This run uses the ASAP7 PDK with modified .lib files. The gates' delay, capacitance and power values were changed, so the results differ from those of the original ASAP7. The other PDK files (.lef, .gds, wire RC) are unchanged.

`src/rtl/mont_exit.sv`:
```
// Bit-serial Montgomery exit reducer: out = in * 2^-DATA_WIDTH mod Q, valid/ready on both sides.
// Optional build macro MONT_EXIT_RADIX4_EN applies two radix-2 steps per RUN cycle.
module mont_exit #(
  parameter int unsigned DATA_WIDTH = 12,
  parameter int unsigned Q          = 3329,
  parameter int unsigned TAG_WIDTH  = 4
) (
  input  logic                  clk,
  input  logic                  rst,
  input  logic                  in_valid,
  output logic                  in_ready,
  input  logic [DATA_WIDTH-1:0] in_data,
  input  logic [TAG_WIDTH-1:0]  in_tag,
  output logic                  out_valid,
  input  logic                  out_ready,
  output logic [DATA_WIDTH-1:0] out_data,
  output logic [TAG_WIDTH-1:0]  out_tag
);

`ifdef MONT_EXIT_RADIX4_EN
  localparam int unsigned ITER = (DATA_WIDTH + 1) / 2;
`else
  localparam int unsigned ITER = DATA_WIDTH;
`endif
  localparam int unsigned CNT_W = (ITER > 1) ? $clog2(ITER) : 1;

  localparam logic [DATA_WIDTH:0]   QW = (DATA_WIDTH + 1)'(Q);
  localparam logic [DATA_WIDTH-1:0] QD = DATA_WIDTH'(Q);
  localparam logic [CNT_W-1:0]      LAST_CNT = CNT_W'(ITER - 1);

  typedef enum logic [1:0] {
    StIdle,
    StRun,
    StDone
  } state_e;

  state_e                state;
  logic [DATA_WIDTH-1:0] t;
  logic [CNT_W-1:0]      cnt;
  logic [TAG_WIDTH-1:0]  tag_q;

  logic                  last_step;
  logic [DATA_WIDTH-1:0] step_val;
  logic [DATA_WIDTH-1:0] corr_val;
  logic                  accept;

  // One radix-2 step: halve T, adding Q first when T is odd so the shift is exact.
  function automatic logic [DATA_WIDTH-1:0] rstep(input logic [DATA_WIDTH-1:0] v);
    logic [DATA_WIDTH:0] sum;
    sum = {1'b0, v} + (v[0] ? QW : '0);
    return sum[DATA_WIDTH:1];
  endfunction

  assign last_step = (cnt == LAST_CNT);

`ifdef MONT_EXIT_RADIX4_EN
  localparam bit ODD_WIDTH = (DATA_WIDTH % 2) == 1;
  logic [DATA_WIDTH-1:0] step_one;
  logic [DATA_WIDTH-1:0] step_two;

  always_comb begin
    step_one = rstep(t);
    step_two = rstep(step_one);
    // Odd widths leave a single step for the final cycle.
    step_val = (ODD_WIDTH && last_step) ? step_one : step_two;
  end
`else
  always_comb begin
    step_val = rstep(t);
  end
`endif

  // Pre-correction value never exceeds Q, so one subtract lands in 0..Q-1.
  always_comb begin
    corr_val = (step_val >= QD) ? (step_val - QD) : step_val;
  end

  always_comb begin
    in_ready = (state == StIdle) || ((state == StDone) && out_ready);
    accept   = in_valid && in_ready;
  end

  always_ff @(posedge clk or posedge rst) begin
    if (rst) begin
      state     <= StIdle;
      t         <= '0;
      cnt       <= '0;
      tag_q     <= '0;
      out_valid <= 1'b0;
      out_data  <= '0;
      out_tag   <= '0;
    end else begin
      unique case (state)
        StIdle: begin
          if (accept) begin
            t     <= in_data;
            tag_q <= in_tag;
            cnt   <= '0;
            state <= StRun;
          end
        end
        StRun: begin
          t   <= step_val;
          cnt <= cnt + 1'b1;
          if (last_step) begin
            out_data  <= corr_val;
            out_tag   <= tag_q;
            out_valid <= 1'b1;
            state     <= StDone;
          end
        end
        StDone: begin
          if (out_ready) begin
            out_valid <= 1'b0;
            if (accept) begin
              t     <= in_data;
              tag_q <= in_tag;
              cnt   <= '0;
              state <= StRun;
            end else begin
              state <= StIdle;
            end
          end
        end
        default: begin
          state     <= StIdle;
          out_valid <= 1'b0;
        end
      endcase
    end
  end

endmodule

```
`config.mk`:
```
export PLATFORM = asap7
export DESIGN_NAME = mont_exit
export DESIGN_NICKNAME = d
export VERILOG_FILES = /design/src/rtl/mont_exit.sv
export SDC_FILE = /design/constraint.sdc
export NUM_CORES = 1
export LEC_CHECK = 0
export BUFFER_PORTS_ARGS = -buffer_cell BUFx2_ASAP7_75t_R
export CAP_MARGIN = 20
export CORE_MARGIN = 0.5
export CORE_UTILIZATION = 55
export CORNER = TC
export CTS_BUF_LIST = BUFx8_ASAP7_75t_R
export DETAILED_ROUTE_END_ITERATION = 8
export HOLD_SLACK_MARGIN = 2.0
export PLACE_DENSITY_LB_ADDON = 0.2
export SYNTH_ARGS = -nofsm -noshare
export SYNTH_HDL_FRONTEND = slang
export SYNTH_SLANG_ARGS = --single-unit
export TC_NLDM_LIB_FILES = /design/modified/asap7sc7p5t_AO_RVT_TT_nldm_211120.lib /design/modified/asap7sc7p5t_INVBUF_RVT_TT_nldm_220122.lib /design/modified/asap7sc7p5t_OA_RVT_TT_nldm_211120.lib /design/modified/asap7sc7p5t_SIMPLE_RVT_TT_nldm_211120.lib /design/modified/asap7sc7p5t_SEQ_RVT_TT_nldm_220123.lib
```
`constraint.sdc`:
```
# times in ps, capacitances in fF
create_clock -name clk -period 620 [get_ports clk]
set_clock_uncertainty 15 [all_clocks]
set_input_delay 31 -clock clk [delete_from_list [all_inputs] [get_ports clk]]
set_output_delay 31 -clock clk [all_outputs]
set_load 5 [all_outputs]
```
`asap7_excerpts/config.mk`:
```
# Excerpt of asap7/config.mk
# A value set with ?= is a default, which the design's own settings replace.
export DONT_USE_CELLS          = *x1p*_ASAP7* *xp*_ASAP7*
export DONT_USE_CELLS          += SDF* ICG*
export MIN_ROUTING_LAYER       ?= M2
export MIN_CLK_ROUTING_LAYER   ?= M4
export MAX_ROUTING_LAYER       ?= M7
```
`asap7_excerpts/tech.lef`:
```
# Excerpt of asap7/lef/asap7_tech_1x_201209.lef
LAYER M2
  TYPE ROUTING ;
  DIRECTION HORIZONTAL ;
  WIDTH 0.018 ;
  PITCH 0.045 0.036 ;
END M2
LAYER M3
  TYPE ROUTING ;
  DIRECTION VERTICAL ;
  PITCH 0.036 ;
  WIDTH 0.018 ;
END M3
LAYER M4
  TYPE ROUTING ;
  DIRECTION HORIZONTAL ;
  PITCH 0.048 ;
  WIDTH 0.024 ;
END M4
LAYER M5
  TYPE ROUTING ;
  DIRECTION VERTICAL ;
  PITCH 0.048 ;
  WIDTH 0.024 ;
END M5
LAYER M6
  TYPE ROUTING ;
  DIRECTION HORIZONTAL ;
  PITCH 0.064 ;
  WIDTH 0.032 ;
END M6
LAYER M7
  TYPE ROUTING ;
  DIRECTION VERTICAL ;
  PITCH 0.064 ;
  WIDTH 0.032 ;
  TYPE ROUTING ;
  DIRECTION VERTICAL ;
END M7
# Excerpt of asap7/lef/asap7sc7p5t_28_R_1x_220121a.lef
SITE asap7sc7p5t
  CLASS CORE ;
  SIZE 0.054 BY 0.270 ;
END asap7sc7p5t
```
`asap7_excerpts/setRC.tcl`:
```
# Excerpt of asap7/setRC.tcl
# kohm/um and fF/um, for estimates until the routed wires are extracted.
set_layer_rc -layer M2 -resistance 4.62311E-02 -capacitance 1.84542E-01
set_layer_rc -layer M3 -resistance 3.63251E-02 -capacitance 1.53955E-01
set_layer_rc -layer M4 -resistance 2.03083E-02 -capacitance 1.89434E-01
set_layer_rc -layer M5 -resistance 1.93005E-02 -capacitance 1.71593E-01
set_layer_rc -layer M6 -resistance 1.18619E-02 -capacitance 1.76146E-01
set_layer_rc -layer M7 -resistance 1.25311E-02 -capacitance 1.47030E-01
set_wire_rc -signal -resistance 3.23151E-02 -capacitance 1.73323E-01
set_wire_rc -clock -resistance 5.13971E-02 -capacitance 1.44549E-01
```
`asap7_excerpts/modified/cells.lib`:
```
/* modified .lib (not the original values) */
/* Excerpt of the modified library that the flow read. It holds, for a selection of cell families,
   the type with the most instances after synthesis of run 1. It also covers part of the worst setup
   path after layout of run 1. Delay tables are given for some arcs of that path, cut to the rows
   and columns near its slews and loads. Further tables are examples, with their first few index
   points only. Units and nominal conditions, the same in each file, are given once. Everything else
   is left out. */
/* /design/modified/asap7sc7p5t_AO_RVT_TT_nldm_211120.lib (modified) */
library (asap7sc7p5t_AO_RVT_TT_nldm_211120) {
  delay_model : table_lookup;
  capacitive_load_unit (1,ff);
  leakage_power_unit : "1pW";
  time_unit : "1ps";
  voltage_unit : "1V";
  input_threshold_pct_fall : 50;
  input_threshold_pct_rise : 50;
  nom_voltage : 0.7;
  output_threshold_pct_fall : 50;
  output_threshold_pct_rise : 50;
  slew_lower_threshold_pct_fall : 10;
  slew_lower_threshold_pct_rise : 10;
  slew_upper_threshold_pct_fall : 90;
  slew_upper_threshold_pct_rise : 90;
  lu_table_template (delay_template_7x7_x1) {
    variable_1 : input_net_transition;
    variable_2 : total_output_net_capacitance;
  }
  cell (AO21x1_ASAP7_75t_R) {
    area : 0.08748;
    leakage_power () {
      value : 234.173;
    }
    pin (Y) {
      direction : output;
      function : "(A1 * A2) + (B)";
      timing () {
        related_pin : "A1";
        timing_sense : positive_unate;
        timing_type : combinational;
        cell_fall (delay_template_7x7_x1) {
          index_1 ("10, 20");
          index_2 ("0.72, 1.44");
          values ( \
            "13.7595, 15.7366", \
            "15.8777, 17.8472" \
          );
        }
      }
    }
    pin (A1) {
      direction : input;
      capacitance : 0.494862;
    }
    pin (A2) {
      direction : input;
      capacitance : 0.507318;
    }
    pin (B) {
      direction : input;
      capacitance : 0.507956;
    }
  }
  cell (AOI21x1_ASAP7_75t_R) {
    area : 0.11664;
    pin (Y) {
      direction : output;
      function : "(!A1 * !B) + (!A2 * !B)";
      timing () {
        related_pin : "A2";
        timing_sense : negative_unate;
        timing_type : combinational;
        cell_rise (delay_template_7x7_x1) {
          index_1 ("5, 10");
          index_2 ("5.76, 11.52, 23.04");
          values ( \
            "19.3999, 33.8755, 62.8062", \
            "20.3314, 34.8121, 63.7295" \
          );
        }
      }
    }
    pin (A1) {
      direction : input;
      capacitance : 0.990143;
    }
    pin (A2) {
      direction : input;
      capacitance : 0.857327;
    }
    pin (B) {
      direction : input;
      capacitance : 1.00959;
    }
  }
}
/* /design/modified/asap7sc7p5t_INVBUF_RVT_TT_nldm_220122.lib (modified) */
library (asap7sc7p5t_INVBUF_RVT_TT_nldm_211120) {
  lu_table_template (delay_template_7x7_x1) {
    variable_1 : input_net_transition;
    variable_2 : total_output_net_capacitance;
  }
  cell (BUFx2_ASAP7_75t_R) {
    area : 0.0729;
    leakage_power () {
      value : 226.467;
    }
    pin (Y) {
      direction : output;
      function : "A";
      timing () {
        related_pin : "A";
        timing_sense : positive_unate;
        timing_type : combinational;
        cell_rise (delay_template_7x7_x1) {
          index_1 ("5, 10, 20");
          index_2 ("1.44, 2.88, 5.76");
          values ( \
            "10.1121, 12.0919, 15.6595", \
            "11.1735, 13.1117, 16.7447", \
            "13.1025, 15.0538, 18.6057" \
          );
        }
      }
    }
    pin (A) {
      direction : input;
      capacitance : 0.55565;
    }
  }
  cell (INVx1_ASAP7_75t_R) {
    area : 0.04374;
    leakage_power () {
      value : 95.667;
    }
    pin (Y) {
      direction : output;
      function : "!A";
      timing () {
        related_pin : "A";
        timing_sense : negative_unate;
        timing_type : combinational;
        cell_rise (delay_template_7x7_x1) {
          index_1 ("5, 10");
          index_2 ("0.72, 1.44, 2.88");
          values ( \
            "6.76901, 9.64443, 15.264", \
            "8.52537, 11.3836, 16.9666" \
          );
        }
      }
    }
    pin (A) {
      direction : input;
      capacitance : 0.483544;
    }
  }
}
/* /design/modified/asap7sc7p5t_OA_RVT_TT_nldm_211120.lib (modified) */
library (asap7sc7p5t_OA_RVT_TT_nldm_211120) {
  lu_table_template (delay_template_7x7_x1) {
    variable_1 : input_net_transition;
    variable_2 : total_output_net_capacitance;
  }
  cell (OA21x2_ASAP7_75t_R) {
    area : 0.10206;
    leakage_power () {
      value : 291.628;
    }
    pin (Y) {
      direction : output;
      function : "(A1 * B) + (A2 * B)";
    }
    pin (A1) {
      direction : input;
      capacitance : 0.477028;
    }
    pin (A2) {
      direction : input;
      capacitance : 0.503006;
    }
    pin (B) {
      direction : input;
      capacitance : 0.492482;
    }
  }
  cell (OA31x2_ASAP7_75t_R) {
    area : 0.2187;
    pin (Y) {
      direction : output;
      function : "(A1 * B1) + (A2 * B1) + (A3 * B1)";
      timing () {
        related_pin : "A2";
        timing_sense : positive_unate;
        timing_type : combinational;
        cell_rise (delay_template_7x7_x1) {
          index_1 ("80, 160");
          index_2 ("1.44, 2.88, 5.76");
          values ( \
            "39.0871, 42.5452, 48.3177", \
            "50.2178, 53.7829, 59.7884" \
          );
        }
      }
      timing () {
        related_pin : "A3";
        timing_sense : positive_unate;
        timing_type : combinational;
        cell_rise (delay_template_7x7_x1) {
          index_1 ("10, 20");
          index_2 ("1.44, 2.88");
          values ( \
            "22.4553, 25.7883", \
            "24.9867, 28.2867" \
          );
        }
      }
    }
    pin (A1) {
      direction : input;
      capacitance : 0.75831;
    }
    pin (A2) {
      direction : input;
      capacitance : 0.762233;
    }
    pin (A3) {
      direction : input;
      capacitance : 0.91473;
    }
    pin (B1) {
      direction : input;
      capacitance : 0.431548;
    }
  }
}
/* /design/modified/asap7sc7p5t_SIMPLE_RVT_TT_nldm_211120.lib (modified) */
library (asap7sc7p5t_SIMPLE_RVT_TT_nldm_211120) {
  lu_table_template (delay_template_7x7_x1) {
    variable_1 : input_net_transition;
    variable_2 : total_output_net_capacitance;
  }
  power_lut_template (power_template_7x7_x1) {
    variable_1 : input_transition_time;
    variable_2 : total_output_net_capacitance;
  }
  cell (AND2x2_ASAP7_75t_R) {
    area : 0.08748;
    leakage_power () {
      value : 314.551;
    }
    pin (Y) {
      direction : output;
      function : "(A * B)";
      timing () {
        related_pin : "A";
        timing_sense : positive_unate;
        timing_type : combinational;
        cell_rise (delay_template_7x7_x1) {
          index_1 ("5, 10, 20");
          index_2 ("1.44, 2.88");
          values ( \
            "10.5957, 12.5495", \
            "11.2561, 13.2041", \
            "12.5149, 14.4595" \
          );
        }
      }
    }
    pin (A) {
      direction : input;
      capacitance : 0.43016;
    }
    pin (B) {
      direction : input;
      capacitance : 0.468427;
    }
  }
  cell (NAND2x1_ASAP7_75t_R) {
    area : 0.08748;
    leakage_power () {
      value : 124.08;
    }
    pin (Y) {
      direction : output;
      function : "(!A) + (!B)";
      timing () {
        related_pin : "A";
        timing_sense : negative_unate;
        timing_type : combinational;
        cell_rise (delay_template_7x7_x1) {
          index_1 ("5, 10");
          index_2 ("0.72, 1.44");
          values ( \
            "7.36774, 9.47232", \
            "8.58567, 10.7593" \
          );
        }
      }
      internal_power () {
        related_pin : "B";
        rise_power (power_template_7x7_x1) {
          index_1 ("5, 10");
          index_2 ("0.72, 1.44, 2.88");
          values ( \
            "0.362584, 0.377007, 0.388689", \
            "0.348319, 0.35962, 0.372691" \
          );
        }
      }
    }
    pin (A) {
      direction : input;
      capacitance : 0.901067;
    }
    pin (B) {
      direction : input;
      capacitance : 0.901201;
    }
  }
  cell (NOR2x1_ASAP7_75t_R) {
    area : 0.08748;
    leakage_power () {
      value : 113.247;
    }
    pin (Y) {
      direction : output;
      function : "(!A * !B)";
      timing () {
        related_pin : "A";
        timing_sense : negative_unate;
        timing_type : combinational;
        cell_rise (delay_template_7x7_x1) {
          index_1 ("5, 10");
          index_2 ("0.72, 1.44, 2.88");
          values ( \
            "7.31197, 9.52236, 13.8769", \
            "8.49657, 10.7244, 15.1015" \
          );
        }
      }
      internal_power () {
        related_pin : "B";
        rise_power (power_template_7x7_x1) {
          index_1 ("5, 10");
          index_2 ("0.72, 1.44");
          values ( \
            "0.346683, 0.353478", \
            "0.335692, 0.346147" \
          );
        }
      }
    }
    pin (A) {
      direction : input;
      capacitance : 0.811102;
    }
    pin (B) {
      direction : input;
      capacitance : 0.823916;
    }
  }
  cell (OR3x1_ASAP7_75t_R) {
    area : 0.08748;
    leakage_power () {
      value : 168.925;
    }
    pin (Y) {
      direction : output;
      function : "(A) + (B) + (C)";
      timing () {
        related_pin : "B";
        timing_sense : positive_unate;
        timing_type : combinational;
        cell_fall (delay_template_7x7_x1) {
          index_1 ("10, 20, 40");
          index_2 ("0.72, 1.44, 2.88");
          values ( \
            "26.5707, 29.9053, 35.4274", \
            "28.7985, 32.1345, 37.6535", \
            "32.9652, 36.3418, 41.9061" \
          );
        }
      }
    }
    pin (A) {
      direction : input;
      capacitance : 0.431802;
    }
    pin (B) {
      direction : input;
      capacitance : 0.403735;
    }
    pin (C) {
      direction : input;
      capacitance : 0.403944;
    }
  }
  cell (OR4x2_ASAP7_75t_R) {
    area : 0.11664;
    pin (Y) {
      direction : output;
      function : "(A) + (B) + (C) + (D)";
      timing () {
        related_pin : "A";
        timing_sense : positive_unate;
        timing_type : combinational;
        cell_fall (delay_template_7x7_x1) {
          index_1 ("80, 160, 320");
          index_2 ("2.88, 5.76");
          values ( \
            "60.2207, 67.0982", \
            "74.8609, 81.9202", \
            "96.6326, 104.128" \
          );
        }
      }
    }
    pin (A) {
      direction : input;
      capacitance : 0.433804;
    }
    pin (B) {
      direction : input;
      capacitance : 0.402651;
    }
    pin (C) {
      direction : input;
      capacitance : 0.400277;
    }
    pin (D) {
      direction : input;
      capacitance : 0.412989;
    }
  }
  cell (TIEHIx1_ASAP7_75t_R) {
    area : 0.04374;
    leakage_power () {
      value : 1.28894;
    }
    pin (H) {
      direction : output;
      function : "1";
    }
  }
  cell (XNOR2x2_ASAP7_75t_R) {
    area : 0.16038;
    leakage_power () {
      value : 447.055;
    }
    pin (Y) {
      direction : output;
      function : "(A * B) + (!A * !B)";
      timing () {
        related_pin : "A";
        timing_sense : positive_unate;
        timing_type : combinational;
        when : "B";
        cell_rise (delay_template_7x7_x1) {
          index_1 ("5, 10");
          index_2 ("1.44, 2.88");
          values ( \
            "13.183, 15.4078", \
            "13.8781, 16.1026" \
          );
        }
      }
    }
    pin (A) {
      direction : input;
      capacitance : 0.739218;
    }
    pin (B) {
      direction : input;
      capacitance : 0.714664;
    }
  }
}
/* /design/modified/asap7sc7p5t_SEQ_RVT_TT_nldm_220123.lib (modified) */
library (asap7sc7p5t_SEQ_RVT_TT_nldm_220123) {
  lu_table_template (delay_template_7x7) {
    variable_1 : input_net_transition;
    variable_2 : total_output_net_capacitance;
  }
  power_lut_template (passive_power_template_7x1) {
    variable_1 : input_transition_time;
  }
  cell (DFFASRHQNx1_ASAP7_75t_R) {
    area : 0.37908;
    leakage_power () {
      value : 721.388;
    }
    pin (QN) {
      direction : output;
      function : "IQN";
      timing () {
        related_pin : "CLK";
        timing_sense : non_unate;
        timing_type : rising_edge;
        cell_fall (delay_template_7x7) {
          index_1 ("5, 10");
          index_2 ("11.52, 23.04");
          values ( \
            "106.35, 146.678", \
            "108.154, 148.478" \
          );
        }
      }
    }
    pin (CLK) {
      direction : input;
      capacitance : 0.356432;
      internal_power () {
        when : "(!D * !RESETN * !SETN * !QN)";
        rise_power (passive_power_template_7x1) {
          index_1 ("5, 10, 20");
          values ( \
            "0.38717, 0.382957, 0.375881" \
          );
        }
      }
    }
    pin (D) {
      direction : input;
      capacitance : 0.432493;
    }
    pin (RESETN) {
      direction : input;
      capacitance : 0.569638;
    }
    pin (SETN) {
      direction : input;
      capacitance : 0.831176;
    }
    ff (IQN,IQNN) {
      clear : "!SETN";
      clocked_on : "CLK";
      next_state : "!D";
      preset : "!RESETN";
    }
  }
}
```
The following results are with the modified .lib, not the original.
; The excerpt's cells in the synthesized netlist of run 1
[synth_cells_by_type]
columns = cell_type, n, area_um2
row1 = DFFASRHQNx1, 39, 14.784
row2 = INVx1, 27, 1.181
row3 = BUFx2, 20, 1.458
row4 = NAND2x1, 18, 1.575
row5 = NOR2x1, 17, 1.487
row6 = OA21x2, 14, 1.429
row7 = AND2x2, 12, 1.050
row8 = AO21x1, 12, 1.050
row9 = OA31x2, 10, 2.187
row10 = XNOR2x2, 8, 1.283
row11 = OR3x1, 8, 0.700
row12 = AOI21x1, 5, 0.583
row13 = OR4x2, 1, 0.117
row14 = TIEHIx1, 1, 0.044
row15 = other types (22), 62, 8.558
row16 = total, 254, 37.485

; Cell delays on the worst setup path of the routed design of run 1
; Loads are pin plus wire capacitance. Wire resistance can move a delay away from a plain table lookup.
[layout_path_start]
path_type = reg-to-reg
launch_clk_at_ps = 26.9
[layout_arcs]
columns = cell_type, arc, edge_in_out, input_wire_delay_ps, input_slew_ps, fanout, load_cap_fF, cell_delay_ps, t_out_ps
row1 = DFFASRHQNx1, CLK->QN, rise->fall, 0.0, 8.9, 16, 12.92, 111.9, 138.8
row2 = OR4x2, A->Y, fall->fall, 1.4, 110.6, 5, 3.03, 66.1, 206.3
row3 = OR3x1, B->Y, fall->fall, 0.1, 23.4, 2, 1.61, 33.5, 239.9
row4 = AO21x1, A1->Y, fall->fall, 0.1, 17.2, 1, 0.90, 15.8, 255.7
row5 = AOI21x1, A2->Y, fall->rise, 0.0, 7.2, 17, 14.31, 40.6, 296.4
row6 = OA31x2, A2->Y, rise->rise, 0.8, 87.7, 1, 1.22, 39.6, 336.8
row7 = OA31x2, A3->Y, rise->rise, 0.1, 11.7, 1, 0.72, 21.2, 358.1
[layout_capture]
arrival_ps = 358.2
required_time_ps = 613.7
path_slack_ps = 255.6

The following results are with the modified .lib, not the original.
==> results of run 1 <==
[per-stage QoR]
step	hold slack, ps	total power (W)	util, %
after floorplan	21.0	0.000578	-
after global placement	29.8	0.000587	62.6
after detailed placement	29.9	0.000590	62.6
after CTS	2.21	0.000648	65.5
after global routing	2.66	0.000668	65.8
final	2.82	0.000647	65.8
[cell usage in the layout (no fill, tap or decap), types with 3 or more instances in the layout]
cell type    instances
OA211x2              4
AOI21x1              5
XNOR2x2              8
OAI21x1              8
INVx1               27
OA21x2              14
OR3x1                8
AO21x1              12
BUFx2               51
NAND2x1             18
OR4x1                3
OR2x2                4
AOI221x1             3
BUFx8                5
NOR2x1              17
TIEHIx1             39
NOR3x1               5
DFFASRHQNx1         39
OA31x2              10
XOR2x2               4
AO221x1             10
AND2x2              12
[state kept, by name, summed over array words and instances (netlist names)]
| register | cells |
|---|---|
| cnt | 4 |
| out_data | 12 |
| out_tag | 4 |
| out_valid | 1 |
| state | 2 |
| t | 12 |
| tag_q | 4 |
[cell type report]
type,instances,share of cell area [%]
Sequential cell,39,33.8
Inverter,27,2.70
Tie cell,39,3.90
Clock buffer,5,2.00
Timing Repair Buffer,51,8.49
Tap cell,60,4.00
Multi-Input combinational cell,163,44.6
Clock inverter,3,0.533
[critical path: cells and delay by family (launching register included)]
family	cells	cell delay, ps
compound gates	4	117
flops	1	112
simple gates	2	100
[worst max-delay path by stage]
stage	to	startpoint	slack (ps)	depth (start not counted)
after global placement	out_data[6]$_DFFE_PP0P_	t[0]$_DFFE_PP0P_	262	6
after detailed placement	out_data[3]$_DFFE_PP0P_	t[0]$_DFFE_PP0P_	258	6
after floorplan	out_data[6]$_DFFE_PP0P_	t[3]$_DFFE_PP0P_	329	6
after CTS	out_data[3]$_DFFE_PP0P_	t[0]$_DFFE_PP0P_	257	6
final	out_data[3]$_DFFE_PP0P_	t[0]$_DFFE_PP0P_	256	6
after global routing	out_data[3]$_DFFE_PP0P_	t[0]$_DFFE_PP0P_	244	6
[cells by family after synthesis]
logic type             Yosys count  synth area share (%)
AO/OA/AOI/OAI                   75                  27.4
XOR/XNOR                        12                  5.13
buffers and inverters           51                  8.36
flip-flops                      39                  39.4
other                            1                 0.117
AND/OR/NAND/NOR                 76                  19.5
[routing by layer]
layer,up-vias,routed length [µm],GRT usage (%)
M3,116,293,17.8
M6,0,0,0
M4,23,47,2.23
M5,0,13,1.87
M2,1441,259,23.2
M7,-,0,0
M1,978,-,-
[power breakdown]
part           leakage, nW  switching (W)  internal, W  total (W)
Clock                 2.46      0.0000235    0.0000321  0.0000556
Combinational         31.7       0.000147     0.000212   0.000359
Sequential            17.3      0.0000430     0.000190   0.000233
Total                 51.5       0.000213     0.000434   0.000647
[what timing repair did]
action / in CTS / in global routing
endpoints found under the hold margin: 11 / 3
endpoints found under the setup margin: 0 / 0
hold buffers: 11 / 3
==> results.py, run 1 <==
metrics = {
    "power_and_ir_drop": {
        "p_per_area_mw_per_mm2": 14800,
        "p_leak_nw": 51.5,
        "ir_worst_vdd_mv": 3.91,
    },
    "placed_design": {
        "place_ws_ps": 258,
        "dp_cells": 365,
        "place_congestion": 0.519,
        "io_buffers": 37,
        "hpwl_um": 438,
        "placed_cell_area_um2": 41.6,
    },
    "cells_and_area": {
        "drive_gt1_share_pct": 37.3,
        "multiInputGateArea_um2": 19.5,
        "final_cells": 387,
        "areaGrowthSynthToFinish_pct": 16.8,
        "seqCellArea_um2": 14.8,
        "stdcell_area_um2": 43.8,
        "final_nets": 346,
        "n_antenna_cell": 0,
        "fillers": 351,
    },
    "synthesis": {
        "synthMostInstantiatedCell": "DFFASRHQNx1",
        "ys.flop_type": "DFFASRHQNx1",
        "netlist_top_cells_area": "DFFASRHQNx1, OA31x2, NAND2x1, NOR2x1, AO221x1",
        "avgSynthCellArea_um2": 0.148,
        "synth_top_area_share_pct": 39.4,
        "syn_area_um2": 37.5,
        "synthTopCellsByCount": "DFFASRHQNx1, INVx1, BUFx2, NAND2x1, NOR2x1",
        "yosysSeqAreaShare_pct": 39.4,
        "yosysWarnings": 1,
        "synth_top_area_cell": "DFFASRHQNx1",
        "synth.distinct_cells": 36,
        "async_flop_share_pct": 100,
        "synthCells": 254,
        "ys_ff_latch": 39,
    },
    "timing": {
        "fin_crit_ps": 364,
        "fin_crit_sh_pct": 58.8,
        "tightest_slew_ps": 262,
        "rsz0062_at_grt": "false",
        "fin_tns_setup_ps": 0,
        "hold_viol": 0,
        "max_freq_mhz": 2740,
        "slew_violations": 0,
        "finalSetupViolCount": 0,
        "maxSlewHeadroom_pct": 18.1,
        "timing.final.ws_setup_ps": 256,
    },
    "floorplanning": {
        "io_pins": 38,
        "rows": 30,
        "core-area_um2": 66.5,
        "die_area_um2": 85.7,
        "die_h_um": 9.26,
        "die_x_um": 9.26,
        "start_util_pct": 56.4,
    },
    "routing": {
        "vias": 2558,
        "routed_wirelength_um": 614,
        "drcViolationCount": 0,
        "drt_iter0_drc": 74,
        "vias_per_cell": 6.61,
        "first_pass_iters": 4,
        "wire_per_inst_um": 1.59,
        "ant_nets": 0,
    },
    "outcome": {
        "status": "complete, no violations",
    },
    "setup_path": {
        "critPathMaxStageDelay_ps": 112,
        "critPathKind": "flip-flop to flip-flop",
        "cp_data_required_time_ps": 614,
        "cp_max_fo": 17,
        "cp-end-kind": "flip-flop",
        "rr_worst_depth": 6,
        "crit_path_cell_trace": "OR4x2, OR3x1, AO21x1, AOI21x1, OA31x2, OA31x2",
        "critPathLaunchType": "flip-flop",
        "cpMostUsedCell": "OA31x2",
        "crit_slowest_cell": "DFFASRHQNx1",
        "regToRegStartpoint": "t[0]$_DFFE_PP0P_",
        "crit_arrival_ps": 358,
        "rrSetupSlack_ps": 256,
        "r2r-end": "out_data[3]$_DFFE_PP0P_",
    },
    "global_routing": {
        "grt_usage_pct": 9.19,
        "grt_pass1_wl_um": 1050,
        "grt_pass1_vias": 2342,
        "overflow": 0,
        "grt_max_degree": 40,
    },
    "worst_hold_path": {
        "hold_depth": 2,
        "hp-start": "in_tag[1]",
        "min_path_type": "input port to flip-flop",
        "hold_end": "tag_q[1]$_DFFE_PP0P_",
    },
    "cts": {
        "path_clk_slew_ps": 9,
        "post-cts-setup-buffers": 0,
        "post_cts_resized": 0,
        "clock_path_buffers": 2,
        "cts.sinks": 39,
        "cts_root_buf": "BUFx8",
        "cts_buffers": 5,
        "cts_tree": "done",
        "clock_latency_ps": 28,
        "htreeDepth": 2,
    },
    "run": {
        "max_cap_violations": 0,
    },
}
Note: power is estimated with default switching activity, not from simulation.
==> run 2, diff against run 1 <==
==> constraint.sdc (replaced) <==
# times in ps, capacitances in fF
create_clock -name clk -period 380 [get_ports clk]
set_clock_uncertainty 15 [all_clocks]
set_input_delay 19 -clock clk [delete_from_list [all_inputs] [get_ports clk]]
set_output_delay 19 -clock clk [all_outputs]
set_load 5 [all_outputs]
The following results are with the modified .lib, not the original.
==> run 2 against run 1 <==
- routed wire length up 4.6%
- utilization is 3.2 points higher
- register-to-register slack worse by 210 ps
- maximum frequency is 10% higher
- via count rose by 4.1%
- sequential power rose by 55%
- total power increased by 67%
- sequential share of layout area fell by 1.6 points
- hold slack lost 1.2 ps
==> results.py, run 2 (same netlist as run 1, synthesis figures left out) <==
metrics = {
    "worst_hold_path": {
        "hp-start": "in_valid",
        "min_path_type": "input port to flip-flop",
        "hold_depth": 3,
        "hold_end": "state[0]$_DFFE_PP0P_",
    },
    "outcome": {
        "status": "complete, no violations",
    },
    "cts": {
        "cts_buffers": 5,
        "htreeDepth": 2,
        "clock_latency_ps": 28,
        "cts_root_buf": "BUFx8",
        "path_clk_slew_ps": 11,
        "cts_tree": "done",
        "cts.sinks": 39,
        "post_cts_resized": 0,
        "clock_path_buffers": 2,
    },
    "global_routing": {
        "grt_pass1_vias": 2456,
        "overflow": 0,
        "grt_max_degree": 40,
        "grt_pass1_wl_um": 1110,
        "grt_usage_pct": 9.80,
    },
    "setup_path": {
        "cp-end-kind": "flip-flop",
        "cp_max_fo": 17,
        "cp_data_required_time_ps": 374,
        "crit_arrival_ps": 325,
        "critPathKind": "flip-flop to flip-flop",
        "rrSetupSlack_ps": 49,
        "critPathLaunchType": "flip-flop",
        "rr_worst_depth": 6,
        "r2r-end": "out_data[6]$_DFFE_PP0P_",
        "regToRegStartpoint": "t[3]$_DFFE_PP0P_",
    },
    "timing": {
        "fin_crit_sh_pct": 87.1,
        "hold_viol": 0,
        "slew_violations": 0,
        "maxSlewHeadroom_pct": 69.5,
        "fin_crit_ps": 331,
        "max_freq_mhz": 3020,
        "finalSetupViolCount": 0,
        "tightest_slew_ps": 97.6,
        "fin_tns_setup_ps": 0,
        "rsz0062_at_grt": "false",
    },
    "cells_and_area": {
        "n_antenna_cell": 0,
        "final_cell_mix": "BUFx2, DFFASRHQNx1, TIEHIx1, INVx1, NAND2x1",
        "layout_commonest_cell": "BUFx2",
        "final_nets": 372,
        "fin_util_pct": 69.0,
        "biggestRegsByFlops": "out_data: 12 flops, t: 12 flops",
        "drive_gt1_share_pct": 41.9,
        "areaGrowthSynthToFinish_pct": 22.4,
    },
    "routing": {
        "ant_nets": 0,
        "wire_per_inst_um": 1.55,
        "first_pass_iters": 3,
        "drt_iter0_drc": 65,
        "drcViolationCount": 0,
        "vias": 2663,
        "routed_wirelength_um": 642,
        "vias_per_cell": 6.45,
    },
    "power_and_ir_drop": {
        "ir_worst_vdd_mv": 4.95,
        "p_leak_nw": 55.3,
        "p_per_area_mw_per_mm2": 23500,
    },
    "floorplanning": {
        "io_pins": 38,
        "die_area_um2": 85.7,
        "die_x_um": 9.26,
        "rows": 30,
        "start_util_pct": 56.4,
        "core-area_um2": 66.5,
        "die_h_um": 9.26,
    },
    "placed_design": {
        "io_buffers": 37,
        "hpwl_um": 447,
        "place_congestion": 0.526,
    },
    "run": {
        "max_cap_violations": 0,
    },
}
==> run 2: worst max-delay path by stage <==
stage / from / endpoint / slack [ps] / cells past startpoint
floorplan: t[3]$_DFFE_PP0P_ / out_data[6]$_DFFE_PP0P_ / 89 / 6
global placement: t[3]$_DFFE_PP0P_ / out_data[6]$_DFFE_PP0P_ / 58 / 6
detailed placement: t[3]$_DFFE_PP0P_ / out_data[6]$_DFFE_PP0P_ / 55 / 6
CTS: t[3]$_DFFE_PP0P_ / out_data[6]$_DFFE_PP0P_ / 53 / 6
global route: t[3]$_DFFE_PP0P_ / out_data[6]$_DFFE_PP0P_ / 42 / 6
finish: t[3]$_DFFE_PP0P_ / out_data[6]$_DFFE_PP0P_ / 49 / 6
==> run 2: power by group <==
group	total, W	switching (W)	internal [W]
registers	0.000361	0.0000514	0.000309
clock network	0.0000995	0.0000384	0.0000611
logic	0.000618	0.000262	0.000356
==> run 2: critical path, cell delays in order, from the launching register on <==
cell and delay (ps):
DFFASRHQNx1 85, OR5x1 61, OA22x2 31, AO21x1 16, AOI21x1 39, OA31x2 39, OA31x2 21
==> run 2: layout make-up <==
class | count | area (µm²)
clock inverter | 2 | 0.190
multi-input combinational | 163 | 19.5
inverter | 27 | 1.18
tie | 39 | 1.71
clock buffer | 6 | 1.05
sequential | 39 | 14.8
fill | 350 | 20.6
tap | 60 | 1.75
timing repair buffer | 77 | 5.70
==> run 2: metrics by stage <==
| step | power [W] | worst slack [ps] | hold WS, ps | area (µm²) | std cells |
|---|---|---|---|---|---|
| global placement | 0.000968 | 58.3 | 17.7 | 42.2 | 371 |
| finish | 0.00108 | 49.1 | 1.57 | 45.9 | 413 |
| detailed placement | 0.000974 | 55.1 | 18.0 | 42.2 | 371 |
| CTS | 0.00108 | 53.0 | 3.22 | 45.9 | 413 |
| floorplan | 0.000944 | 89.2 | 9.01 | 39.1 | 292 |
| global route | 0.00111 | 41.5 | 2.64 | 45.9 | 413 |
==> run 2: per-layer routing <==
layer,share of wire (%),GRT usage [%],wire [µm],vias to the layer above
M4,11,2.75,68,22
M5,2.2,2.27,14,0
M1,-,-,-,1030
M3,49,18.9,314,160
M6,0,0,0,0
M7,0,0,0,-
M2,38,24.3,245,1451
==> run 2: what timing repair did <==
| item | in CTS | in global routing |
|---|---|---|
| hold buffers | 34 | 0 |
| setup buffers | 0 | 0 |
| endpoints found under the hold margin | 57 | 0 |
